### config.mk
export PLATFORM = asap7
export DESIGN_NAME = serial_cfg_lut
export DESIGN_NICKNAME = d
export VERILOG_FILES = /design/src/rtl/serial_cfg_lut_pkg.sv /design/src/rtl/serial_cfg_lut_io_sync.sv /design/src/rtl/serial_cfg_lut.sv
export SDC_FILE = /design/constraint.sdc
export NUM_CORES = 1
export LEC_CHECK = 0
export ABC_AREA = 1
export BUFFER_PORTS_ARGS = -buffer_cell BUFx2_ASAP7_75t_R
export CORE_MARGIN = 1
export CORE_UTILIZATION = 25
export CORNER = TC
export DETAILED_ROUTE_END_ITERATION = 6
export GPL_TIMING_DRIVEN = 0
export PLACE_DENSITY_LB_ADDON = 0.1
export SLEW_MARGIN = 20
export SYNTH_ARGS = -nofsm -noshare
export SYNTH_HDL_FRONTEND = slang
export SYNTH_SLANG_ARGS = --single-unit
### constraint.sdc
# times in ps, capacitances in fF
create_clock -name clk -period 690 [get_ports clk]
set_input_delay 34.5 -clock clk [delete_from_list [all_inputs] [get_ports clk]]
set_output_delay 34.5 -clock clk [all_outputs]
set_load 3 [all_outputs]
### src/rtl/serial_cfg_lut_pkg.sv
`default_nettype none
// ============================================================================
//  Module      : serial_cfg_lut_pkg
//  Description : Shared types and sizing helpers for the serially configured
//                lookup table (FSM states, chain length, counter width).
//  Revision    : 1.0 - initial release
// ============================================================================
package serial_cfg_lut_pkg;

   // Load/commit controller states
   typedef enum logic [1:0] {
      ST_IDLE   = 2'd0,
      ST_SHIFT  = 2'd1,
      ST_COMMIT = 2'd2
   } state_t;

   // Configuration chain length: one bit per output per table entry
   function automatic int chain_len(input int n_in, input int n_out);
      return n_out * (1 << n_in);
   endfunction

   // Bit counter must hold 0..L+1 (L+1 marks an over-length load)
   function automatic int cnt_width(input int l);
      return $clog2(l + 2);
   endfunction

   // Default geometry (3-input, 7-output table)
   localparam int c_DEF_L     = chain_len(3, 7);
   localparam int c_DEF_CNT_W = cnt_width(c_DEF_L);

endpackage
`default_nettype wire

### src/rtl/serial_cfg_lut_io_sync.sv
`default_nettype none
// ============================================================================
//  Module      : serial_cfg_lut_io_sync
//  Description : Multi-flop synchroniser for an asynchronous input with a
//                configurable reset level and registered rise/fall pulses.
//                The pulses are high for exactly the first clk cycle in which
//                o_sync shows the new level. STAGES must be at least 2.
//  Revision    : 1.0 - initial release
// ============================================================================
module serial_cfg_lut_io_sync #(
   parameter int   STAGES  = 2,
   parameter logic RST_VAL = 1'b0
) (
   input  logic clk,
   input  logic reset,
   input  logic i_async,
   output logic o_sync,
   output logic o_rise,
   output logic o_fall
);

   logic [STAGES-1:0] r_ff;
   logic              r_rise;
   logic              r_fall;

   // Shift the pin through the synchroniser; the pulses look one stage ahead
   // so that they line up with the first cycle of the new synced level,
   // equivalent to comparing the synced value against a one-flop delayed copy.
   always_ff @(posedge clk or posedge reset) begin
      if (reset) begin
         r_ff   <= {STAGES{RST_VAL}};
         r_rise <= 1'b0;
         r_fall <= 1'b0;
      end else begin
         r_ff   <= {r_ff[STAGES-2:0], i_async};
         r_rise <=  r_ff[STAGES-2] & ~r_ff[STAGES-1];
         r_fall <= ~r_ff[STAGES-2] &  r_ff[STAGES-1];
      end
   end

   assign o_sync = r_ff[STAGES-1];
   assign o_rise = r_rise;
   assign o_fall = r_fall;

endmodule
`default_nettype wire

### src/rtl/serial_cfg_lut.sv
`default_nettype none
// ============================================================================
//  Module      : serial_cfg_lut
//  Description : Serially configured N_IN-input / N_OUT-output lookup table.
//                A shadow chain is loaded LSB first while ce is low and is
//                copied to the active table on the ce rising edge only if
//                exactly L bits were shifted in.
//  Revision    : 1.0 - initial release
// ============================================================================
module serial_cfg_lut
   import serial_cfg_lut_pkg::*;
#(
   parameter int N_IN        = 3,
   parameter int N_OUT       = 7,
   parameter int SYNC_STAGES = 2,
   parameter int REG_OUT     = 1
) (
   input  logic             clk,
   input  logic             reset,
   input  logic             i_sclk,
   input  logic             i_ce,
   input  logic             i_sin,
   input  logic [N_IN-1:0]  i_in,
   output logic [N_OUT-1:0] o_out,
   output logic             o_sout,
   output logic             o_cfg_valid,
   output logic             o_cfg_err
);

   localparam int c_DEPTH = 1 << N_IN;
   localparam int c_L     = chain_len(N_IN, N_OUT);
   localparam int c_CNT_W = cnt_width(c_L);
   localparam logic [c_CNT_W-1:0] c_CNT_FULL = c_CNT_W'(c_L);
   localparam logic [c_CNT_W-1:0] c_CNT_SAT  = c_CNT_W'(c_L + 1);

   // Synchronised pins and edge pulses
   logic w_sclk_s, w_sclk_rise, w_sclk_fall;
   logic w_ce_s, w_ce_rise, w_ce_fall;
   logic w_sin_s, w_sin_rise, w_sin_fall;

   // Controller
   state_t r_state;
   state_t w_state_nxt;
   logic   w_shift_en;
   logic   w_cnt_clr;
   logic   w_commit;

   // Datapath
   logic [c_L-1:0]     r_chain;
   logic [c_L-1:0]     r_active;
   logic [c_CNT_W-1:0] r_cnt;
   logic               r_cfg_valid;
   logic               r_cfg_err;
   logic [N_OUT-1:0]   w_lut;

   serial_cfg_lut_io_sync #(.STAGES(SYNC_STAGES), .RST_VAL(1'b1)) u_sync_sclk (
      .clk     (clk),
      .reset   (reset),
      .i_async (i_sclk),
      .o_sync  (w_sclk_s),
      .o_rise  (w_sclk_rise),
      .o_fall  (w_sclk_fall)
   );

   serial_cfg_lut_io_sync #(.STAGES(SYNC_STAGES), .RST_VAL(1'b1)) u_sync_ce (
      .clk     (clk),
      .reset   (reset),
      .i_async (i_ce),
      .o_sync  (w_ce_s),
      .o_rise  (w_ce_rise),
      .o_fall  (w_ce_fall)
   );

   serial_cfg_lut_io_sync #(.STAGES(SYNC_STAGES), .RST_VAL(1'b0)) u_sync_sin (
      .clk     (clk),
      .reset   (reset),
      .i_async (i_sin),
      .o_sync  (w_sin_s),
      .o_rise  (w_sin_rise),
      .o_fall  (w_sin_fall)
   );

   // Controller state register
   always_ff @(posedge clk or posedge reset) begin
      if (reset) begin
         r_state <= ST_IDLE;
      end else begin
         r_state <= w_state_nxt;
      end
   end

   // Next state and datapath strobes; a ce rise in SHIFT takes priority over
   // a coincident sclk rise so the final edge cannot sneak in an extra bit.
   always_comb begin
      w_state_nxt = r_state;
      w_shift_en  = 1'b0;
      w_cnt_clr   = 1'b0;
      w_commit    = 1'b0;
      case (r_state)
         ST_IDLE: begin
            if (w_ce_fall) begin
               w_state_nxt = ST_SHIFT;
               w_cnt_clr   = 1'b1;
            end
         end
         ST_SHIFT: begin
            if (w_ce_rise) begin
               w_state_nxt = ST_COMMIT;
            end else if (w_sclk_rise && !w_ce_s) begin
               w_shift_en = 1'b1;
            end
         end
         ST_COMMIT: begin
            w_commit    = 1'b1;
            w_state_nxt = ST_IDLE;
         end
         default: begin
            w_state_nxt = ST_IDLE;
         end
      endcase
   end

   // Shadow chain and saturating bit counter
   always_ff @(posedge clk or posedge reset) begin
      if (reset) begin
         r_chain <= '0;
         r_cnt   <= '0;
      end else if (w_cnt_clr) begin
         r_cnt <= '0;
      end else if (w_shift_en) begin
         r_chain <= {w_sin_s, r_chain[c_L-1:1]};
         if (r_cnt != c_CNT_SAT) begin
            r_cnt <= r_cnt + 1'b1;
         end
      end
   end

   // Commit: only an exact-length load replaces the active table
   always_ff @(posedge clk or posedge reset) begin
      if (reset) begin
         r_active    <= '0;
         r_cfg_valid <= 1'b0;
         r_cfg_err   <= 1'b0;
      end else if (w_commit) begin
         if (r_cnt == c_CNT_FULL) begin
            r_active    <= r_chain;
            r_cfg_valid <= 1'b1;
            r_cfg_err   <= 1'b0;
         end else begin
            r_cfg_err   <= 1'b1;
         end
      end
   end

   // Output bit j is row j of the table, indexed by the input code
   for (genvar j = 0; j < N_OUT; j++) begin : g_row
      logic [c_DEPTH-1:0] w_row;
      assign w_row    = r_active[j*c_DEPTH +: c_DEPTH];
      assign w_lut[j] = w_row[i_in];
   end

   if (REG_OUT != 0) begin : g_reg_out
      logic [N_OUT-1:0] r_out;
      // Register the table lookup for a clean, glitch-free output
      always_ff @(posedge clk or posedge reset) begin
         if (reset) begin
            r_out <= '0;
         end else begin
            r_out <= w_lut;
         end
      end
      assign o_out = r_out;
   end else begin : g_comb_out
      assign o_out = w_lut;
   end

   assign o_sout      = r_chain[0];
   assign o_cfg_valid = r_cfg_valid;
   assign o_cfg_err   = r_cfg_err;

endmodule
`default_nettype wire
---- Word level (Yosys, flattened, before mapping) ----
Index checks and enable logic that the tools add are counted.
storage, ports and cells
  output and inout port bits .............. 10
  logic and storage cells ................. 64
  bits in registers ....................... 138
  input bits .............................. 8
operators by class
  mux-type cells .......................... 27
  bitwise gates (word level) .............. 7
  equal/unequal tests ..................... 6
  $lt $le $gt $ge ......................... 1
  reduce and logical (&&, ||, !) cells .... 9
  add/sub/neg operators ................... 1
operators by type and width
  kind                                                                          number
  1-bit binary-select mux with 3-bit select                                     7
  6-bit two-way mux                                                             3
  1-bit two-way mux                                                             14
  2-bit AND reduction                                                           4
  6-bit by 1-bit adder with 6-bit output, second input constant                 1
  6-bit == test, second input constant                                          1
  6-bit inequality test, second input constant                                  1
  3-bit by 4-bit less-than comparator with 1-bit output, second input constant  1
  2-bit two-way mux                                                             2
  2-bit by 1-bit inequality test with 1-bit output, second input constant       2
  1-bit inverter                                                                4
  2-bit one-hot mux with 2 select lines                                         1
  2-bit nonzero test                                                            2
  1-bit bitwise AND                                                             3
  2-bit by 1-bit == test with 1-bit output, second input constant               1
  2-bit == test, second input constant                                          1
  2-bit zero test                                                               1
  1-bit logical AND                                                             1
  1-bit zero test                                                               1

---- Longest topological paths before layout ----
Gate-level depths: netlist of run 1.
  depth after elaboration ................. 7
  mapped depth ............................ 8
  gate-level depth less buffers ........... 7

---- Hierarchy ----
From an unflattened synthesis of run 1, not the netlist that was laid out.
second synthesis, totals
  cell total of the unflattened synthesis .. 608
  area total of the unflattened synthesis .. 98.211 um^2
by module, submodules not included
  module                  sequential area each (um^2)  area an instance (um^2)  instances  cells each
  serial_cfg_lut          48.901                       91.737                   1          572
  serial_cfg_lut_io_sync  1.516                        2.158                    3          12

---- Least setup slack after synthesis of run 1 ----
Ideal clock, no wire load.
  path type ............................... reg-to-reg
  start ................................... register r_cnt[2]
  end ..................................... register r_active[24]
  slack ................................... 448.4 ps
  library setup time ...................... 28.5 ps
  stages on the path, launching flop included .. 8
  clock period less this slack ............ 241.6 ps
  arrival ................................. 213.1 ps
  data required time ...................... 661.5 ps
  buffers on the path ..................... 2
  cell sequence ........................... DFFASRHQNx1 -> INVx2 -> NOR2x1 -> AND2x4 -> BUFx6f -> BUFx3 -> AO21x1 -> OAI21x1
on the way
  word-level cells in the longest chain between the ends .. 2
RTL lines
  what                           line                   source
  start: declaration             serial_cfg_lut.sv:51   logic [c_CNT_W-1:0] r_cnt;
  start signal: assignment       serial_cfg_lut.sv:133  r_cnt <= r_cnt + 1'b1;
  6-bit == test                  serial_cfg_lut.sv:145  if (r_cnt == c_CNT_FULL) begin
  2-bit AND reduction (no line)  n/a
  end signal: assignment         serial_cfg_lut.sv:146  r_active <= r_chain;
  end: declaration               serial_cfg_lut.sv:50   logic [c_L-1:0] r_active;
No other way between the ends.
A chain may end at the register's enable or synchronous reset.

---- Worst setup path after layout of run 1 ----
  start ................................... register r_state[1]
  end ..................................... register r_chain[0]
on the way
  word-level cells in the longest chain between the ends .. 4
  elaborated cells between the ends (all ways) .. 6
  those cells by class .................... eq/ne (1); mux (2); bitwise (1); reduce/logical (2)
RTL lines
  what                             line                   source
  start: declaration               serial_cfg_lut.sv:42   state_t r_state;
  start signal: assignment         serial_cfg_lut.sv:88   r_state <= w_state_nxt;
  2-bit zero test                  serial_cfg_lut.sv:99   case (r_state)
  1-bit two-way mux                serial_cfg_lut.sv:99
  1-bit inverter (no line)         n/a
  2-bit AND reduction (no line) *  n/a
  end signal: assignment           serial_cfg_lut.sv:131  r_chain <= {w_sin_s, r_chain[c_L-1:1]};
  end: declaration                 serial_cfg_lut.sv:49   logic [c_L-1:0] r_chain;
Every way passes the cells marked *; elsewhere a longest branch is shown, timed or not.

==> impl_metrics.tcl, run 1 <==
set metrics [dict create \
    synth.avg_cell_area_um2 0.155 \
    grt_pass1_vias 5619 \
    worst_setup_path_end_kind "flop" \
    clk_pin_slew_ps 15 \
    final_area_um2 113 \
    rsz0062_at_grt "no" \
    power.internal_uw 455 \
    num-fill-cells 1715 \
    power.leakage_nw 80.0 \
    dr_total_vias 6001 \
    power_switching_share_pct 31.5 \
    dieArea_um2 459 \
    crit_required_ps 755 \
    grt_max_degree 43 \
    clock_sinks 138 \
    antennaDiodeCount 0 \
    maxCapViolations 0 \
    io_buffers 15 \
    place_congestion 0.536 \
    wirelength_mm 2.11 \
    r2r-start "r_state[1]" \
    p_total_uw 664 \
    r2r_cells 5 \
    ctsLongestPathBuffers 2 \
    arrival_ps 332 \
    tightest_slew_ps 129 \
    grt_pass1_wl_mm 3.22 \
    cts_tree "done" \
    overflow 0 \
    nNetsFinal 806 \
    power_density_nw_per_um2 5870 \
    ys_ff_latch 138 \
    synthCells 609 \
    worstHoldPathType "in -> async" \
    placed_cells 906 \
    htreeDepth 4 \
    critical_path_class "reg -> reg" \
    synth_seq_area_share_pct 55.4 \
    first_pass_iters 4 \
    drc_errors 0 \
    place_area_um2 107 \
    cts_root_buf "BUFx4" \
    finalCritPeriodShare_pct 38.7 \
    ant_nets 0 \
    rows 71 \
    p_clk_share_pct 36.4 \
    grtUsageTotal_pct 5.83 \
    drt-initial-drc-count 103 \
    die_y_um 21.4 \
    die_w_um 21.4 \
    ys_warn_count 1 \
    dp_hpwl_mm 1.35 \
    period_needed_ps 267 \
    fin_ws_ps 423 \
    area_growth_pct 19.9 \
    pin_count 18 \
    numCtsBuffers 17 \
    hold_viol_final 0 \
    slew_violations 0 \
    synthDistinctLibCells 27 \
    mostFrequentLayoutCells "DFFASRHQNx1 (138), TIEHIx1 (138), INVx1 (78), OAI21x1 (78), AO21x1 (75)" \
    crit_path_start_kind "flop" \
    drive_gt1_share_pct 21.0 \
    fmax_mhz 3740 \
    hold_buffers 15 \
    worstSkewPairLatency_ps 87 \
    critPathMaxFanout 10 \
    setup_viol 0 \
    wire_per_inst_um 2.22 \
    status "completed" \
    pwr-share-seq_pct 44.3 \
    core_area_um2 372 \
    comb_power_share_pct 19.3 \
    cts-resized-gates 0 \
    p_switching_uw 209 \
    crit_start "r_state[1]" \
    ir_drop_mv 1.63 \
    place_ws_ps 424 \
    slew_headroom_pct 59.8 \
    drt-vias-per-instance 6.30 \
    stdcell_count 952 \
    syn_area_um2 94.4 \
    initial_core_util_pct 25.4 \
    fin_skew_ps 6.46 \
    postCtsSetupBuffers 0 \
]
## worst max-delay path, cell delays in order (launching register included)
cell and delay (ps):
DFFASRHQNx1 79, NAND3x2 37, NOR2x2 31, BUFx2 50, NAND2x1 23, OA21x2 24
## layout make-up
cell class	instances	area (um2)	share of cell area (%)
Clock buffer	27	5.00	4.42
Sequential cell	138	52.3	46.2
Tap cell	142	4.14	3.66
Inverter	84	3.81	3.36
Tie cell	138	6.04	5.34
Buffer	36	3.37	2.98
Multi-Input combinational cell	350	34.9	30.9
Timing Repair Buffer	33	3.27	2.89
Clock inverter	4	0.306	0.271
## per-layer routing
| layer | up-vias | routed length (um) | track usage [%] | share of wire [%] |
|---|---|---|---|---|
| M7 | - | 0 | 0 | 0 |
| M1 | 2187 | - | - | - |
| M6 | 0 | 0 | 0 | 0 |
| M4 | 30 | 73 | 1.36 | 3.5 |
| M3 | 174 | 1090 | 12.1 | 52 |
| M2 | 3610 | 914 | 13.4 | 43 |
| M5 | 0 | 35 | 1.43 | 1.7 |
## power by group through the flow
stage	logic [mW]	registers (mW)	clock network, mW
after CTS	0.129	0.295	0.245
after detailed placement	0.127	0.299	0
final	0.128	0.294	0.242
after global routing	0.136	0.298	0.254
after floorplan	0.109	0.293	0
after global placement	0.124	0.301	0
## registers in the layout, indices dropped and copies added (netlist names), 2 cells and up
| name | count |
|---|---|
| o_out | 7 |
| r_active | 56 |
| r_chain | 56 |
| r_cnt | 6 |
| r_state | 2 |
| u_sync_ce.r_ff | 2 |
| u_sync_sclk.r_ff | 2 |
| u_sync_sin.r_ff | 2 |
## cells in the mapped netlist (all sizes together)
master | instances | area, um2
DFFASRHQN | 138 | 52.3
INV | 84 | 3.76
OAI21 | 78 | 9.10
AO21 | 75 | 6.56
NAND2 | 74 | 6.53
OA21 | 54 | 5.51
NOR2 | 39 | 3.47
BUF | 36 | 3.37
AOI21 | 17 | 1.98
AND2 | 4 | 0.408
AND3 | 3 | 0.379
NAND3 | 2 | 0.452
AND4 | 1 | 0.102
OR3 | 1 | 0.0875
TIEHI | 1 | 0.0437
XNOR2 | 1 | 0.160
XOR2 | 1 | 0.160
## cells by family (layout without fill, tap and decap cells)
| group | after synthesis | after routing | share of synthesized area [%] |
|---|---|---|---|
| simple gates | 124 | 124 | 12.1 |
| buf+inv | 120 | 184 | 7.55 |
| other cells | 1 | 138 | 0.0463 |
| compound gates | 224 | 224 | 24.5 |
| flops | 138 | 138 | 55.4 |
| xor+xnor | 2 | 2 | 0.340 |
## worst paths after layout
| kind | slack [ps] | endpoint |
|---|---|---|
| max | 423 | r_chain[0] |
| min | 7 | u_sync_sin.r_ff[0] |
| max reg2reg | 423 | r_chain[0] |
| min reg2reg | 47 | u_sync_sin.r_ff[1] |
| max in group asynchronous | 545 | r_chain[15] |
| min in group clk | 9 | o_out[0] |
## per-stage QoR
stage	setup TNS [ps]	hold slack [ps]	util, %
floorplan	0	24.1	-
finish	0	6.62	30.4
global route	0	2.26	30.4
CTS	0	5.54	30.4
detailed placement	0	40.0	28.7
global placement	-245	40.0	28.4
(Power assumes the default switching activity.)
==> run 2, diff against run 1 <==
==> constraint.sdc (replaced) <==
# times in ps, capacitances in fF
create_clock -name clk -period 250 [get_ports clk]
set_input_delay 12.5 -clock clk [delete_from_list [all_inputs] [get_ports clk]]
set_output_delay 12.5 -clock clk [all_outputs]
set_load 3 [all_outputs]
==> impl_metrics.tcl, run 2 (synthesis results as in run 1) <==
set metrics [dict create \
    first_pass_iters 4 \
    mostFrequentLayoutCells "DFFASRHQNx1 (138), TIEHIx1 (138), INVx1 (78), OAI21x1 (78), AO21x1 (75)" \
    period_needed_ps 245 \
    crit_path_start_kind "flop" \
    place_congestion 0.539 \
    worstSkewPairLatency_ps 86 \
    cpMaxStageDelayCell "DFFASRHQNx1" \
    hold_ws_ps 6.83 \
    clock_sinks 138 \
    grt_pass1_vias 5636 \
    io_buffers 15 \
    ctsLongestPathBuffers 2 \
    pin_count 18 \
    crit_required_ps 314 \
    critical_path_class "reg -> reg" \
    core_area_um2 372 \
    wire_per_inst_um 2.19 \
    power.leakage_nw 87.2 \
    fin_skew_ps 5.83 \
    grtUsagem3_pct 12.1 \
    ir_drop_mv 4.48 \
    maxCapViolations 0 \
    finalCritPeriodShare_pct 98.0 \
    die_w_um 21.4 \
    htreeDepth 4 \
    gr-usage-m2_pct 13.5 \
    cp_cell_sequence "INVx3, NOR2x2, AND3x4, NAND2x2, BUFx6f, BUFx6f, NAND2x2, OAI21x1" \
    tightest_slew_ps 156 \
    r2r-start "r_state[0]" \
    grtUsageTotal_pct 5.87 \
    cpPeakStageDelay_ps 68 \
    power_density_nw_per_um2 15900 \
    dr_total_vias 6030 \
    status "completed" \
    crit_family "simple AND/OR/NAND/NOR gates" \
    die_y_um 21.4 \
    wirelength_mm 2.14 \
    min-delay-start "i_in[0]" \
    initial_core_util_pct 25.4 \
    num-fill-cells 1792 \
    grt_pass1_wl_mm 3.24 \
    antennaDiodeCount 0 \
    cts_root_buf "BUFx4" \
    slew_headroom_pct 51.3 \
    drc_errors 0 \
    critPathMaxFanout 6 \
    drive_gt1_share_pct 24.0 \
    worst_setup_path_end_kind "flop" \
    place_ws_ps -16.8 \
    fmax_mhz 4080 \
    grt_max_degree 55 \
    fin_ws_ps 4.96 \
    area_growth_pct 23.3 \
    hold_viol_final 0 \
    cts_tree "done" \
    crit_start "r_state[0]" \
    ant_nets 0 \
    busiest_layer "M2" \
    setup_viol 0 \
    dp_hpwl_mm 1.34 \
    numCtsBuffers 17 \
    dieArea_um2 459 \
    crit_buf_inv 3 \
    m4_usage_pct 1.43 \
    rows 71 \
    drt-vias-per-instance 6.16 \
    nNetsFinal 832 \
    slew_violations 0 \
    worstHoldPathType "in -> reg" \
    arrival_ps 309 \
    overflow 0 \
    clk_pin_slew_ps 15 \
    drt-initial-drc-count 111 \
    rsz0062_at_grt "yes" \
]
-- run 2: per-stage QoR --
stage	instance area [um2]	utilization [%]	cells	TNS [ps]	power, mW
floorplan	100	-	746	0	1.11
global placement	106	28.4	903	-696	1.17
detailed placement	107	28.7	905	-805	1.17
CTS	114	30.8	964	-0.0285	1.86
global route	116	31.3	979	-37.4	1.92
finish	116	31.3	979	0	1.85
-- run 2: timing repair --
item                                    CTS  global route
setup buffers                             6            13
pin swaps                                 2             4
endpoints found under the setup margin   94            92
endpoints found under the hold margin   109             0
gates cloned                              0             2
hold buffers                             21             0
resized for setup                        12            19
-- run 2: worst min-delay path, cell delays in order --
cell and delay [ps]:
BUFx2 31, OA21x2 26, OA21x2 16, OAI21x1 11, NAND2x1 9
-- run 2: final cells by class --
type	count	area, um2	share of cell area, %
sequential	138	52.3	45.0
multi-input combinational	350	35.1	30.2
tie	138	6.04	5.19
timing repair buffer	59	5.50	4.72
clock buffer	24	4.71	4.05
tap	142	4.14	3.56
buffer	36	4.07	3.50
inverter	84	3.82	3.28
clock inverter	8	0.642	0.551
-- run 2: path summary, 6_finish.rpt --
path | end | depth (start not counted) | slack, ps
worst max-delay path | r_active[45] | 8 | 5
worst min-delay path | o_out[4] | 5 | 7
worst max register to register | r_active[45] | 8 | 5
worst min register to register | u_sync_sin.r_ff[1] | 1 | 47
max in group asynchronous | r_active[15] | 6 | 167
min in group asynchronous | r_cnt[3] | 6 | 8
-- run 2: layer usage --
layer	part of all wire (%)	vias up	routed length, um
M7	0	-	0
M6	0	0	0
M5	1.6	0	35
M4	3.5	30	76
M3	51	187	1100
M2	44	3573	934
M1	-	2240	-
-- run 2: where the power goes --
group	internal [mW]	switching, mW
clock	0.399	0.272
combinational	0.186	0.183
sequential	0.671	0.141
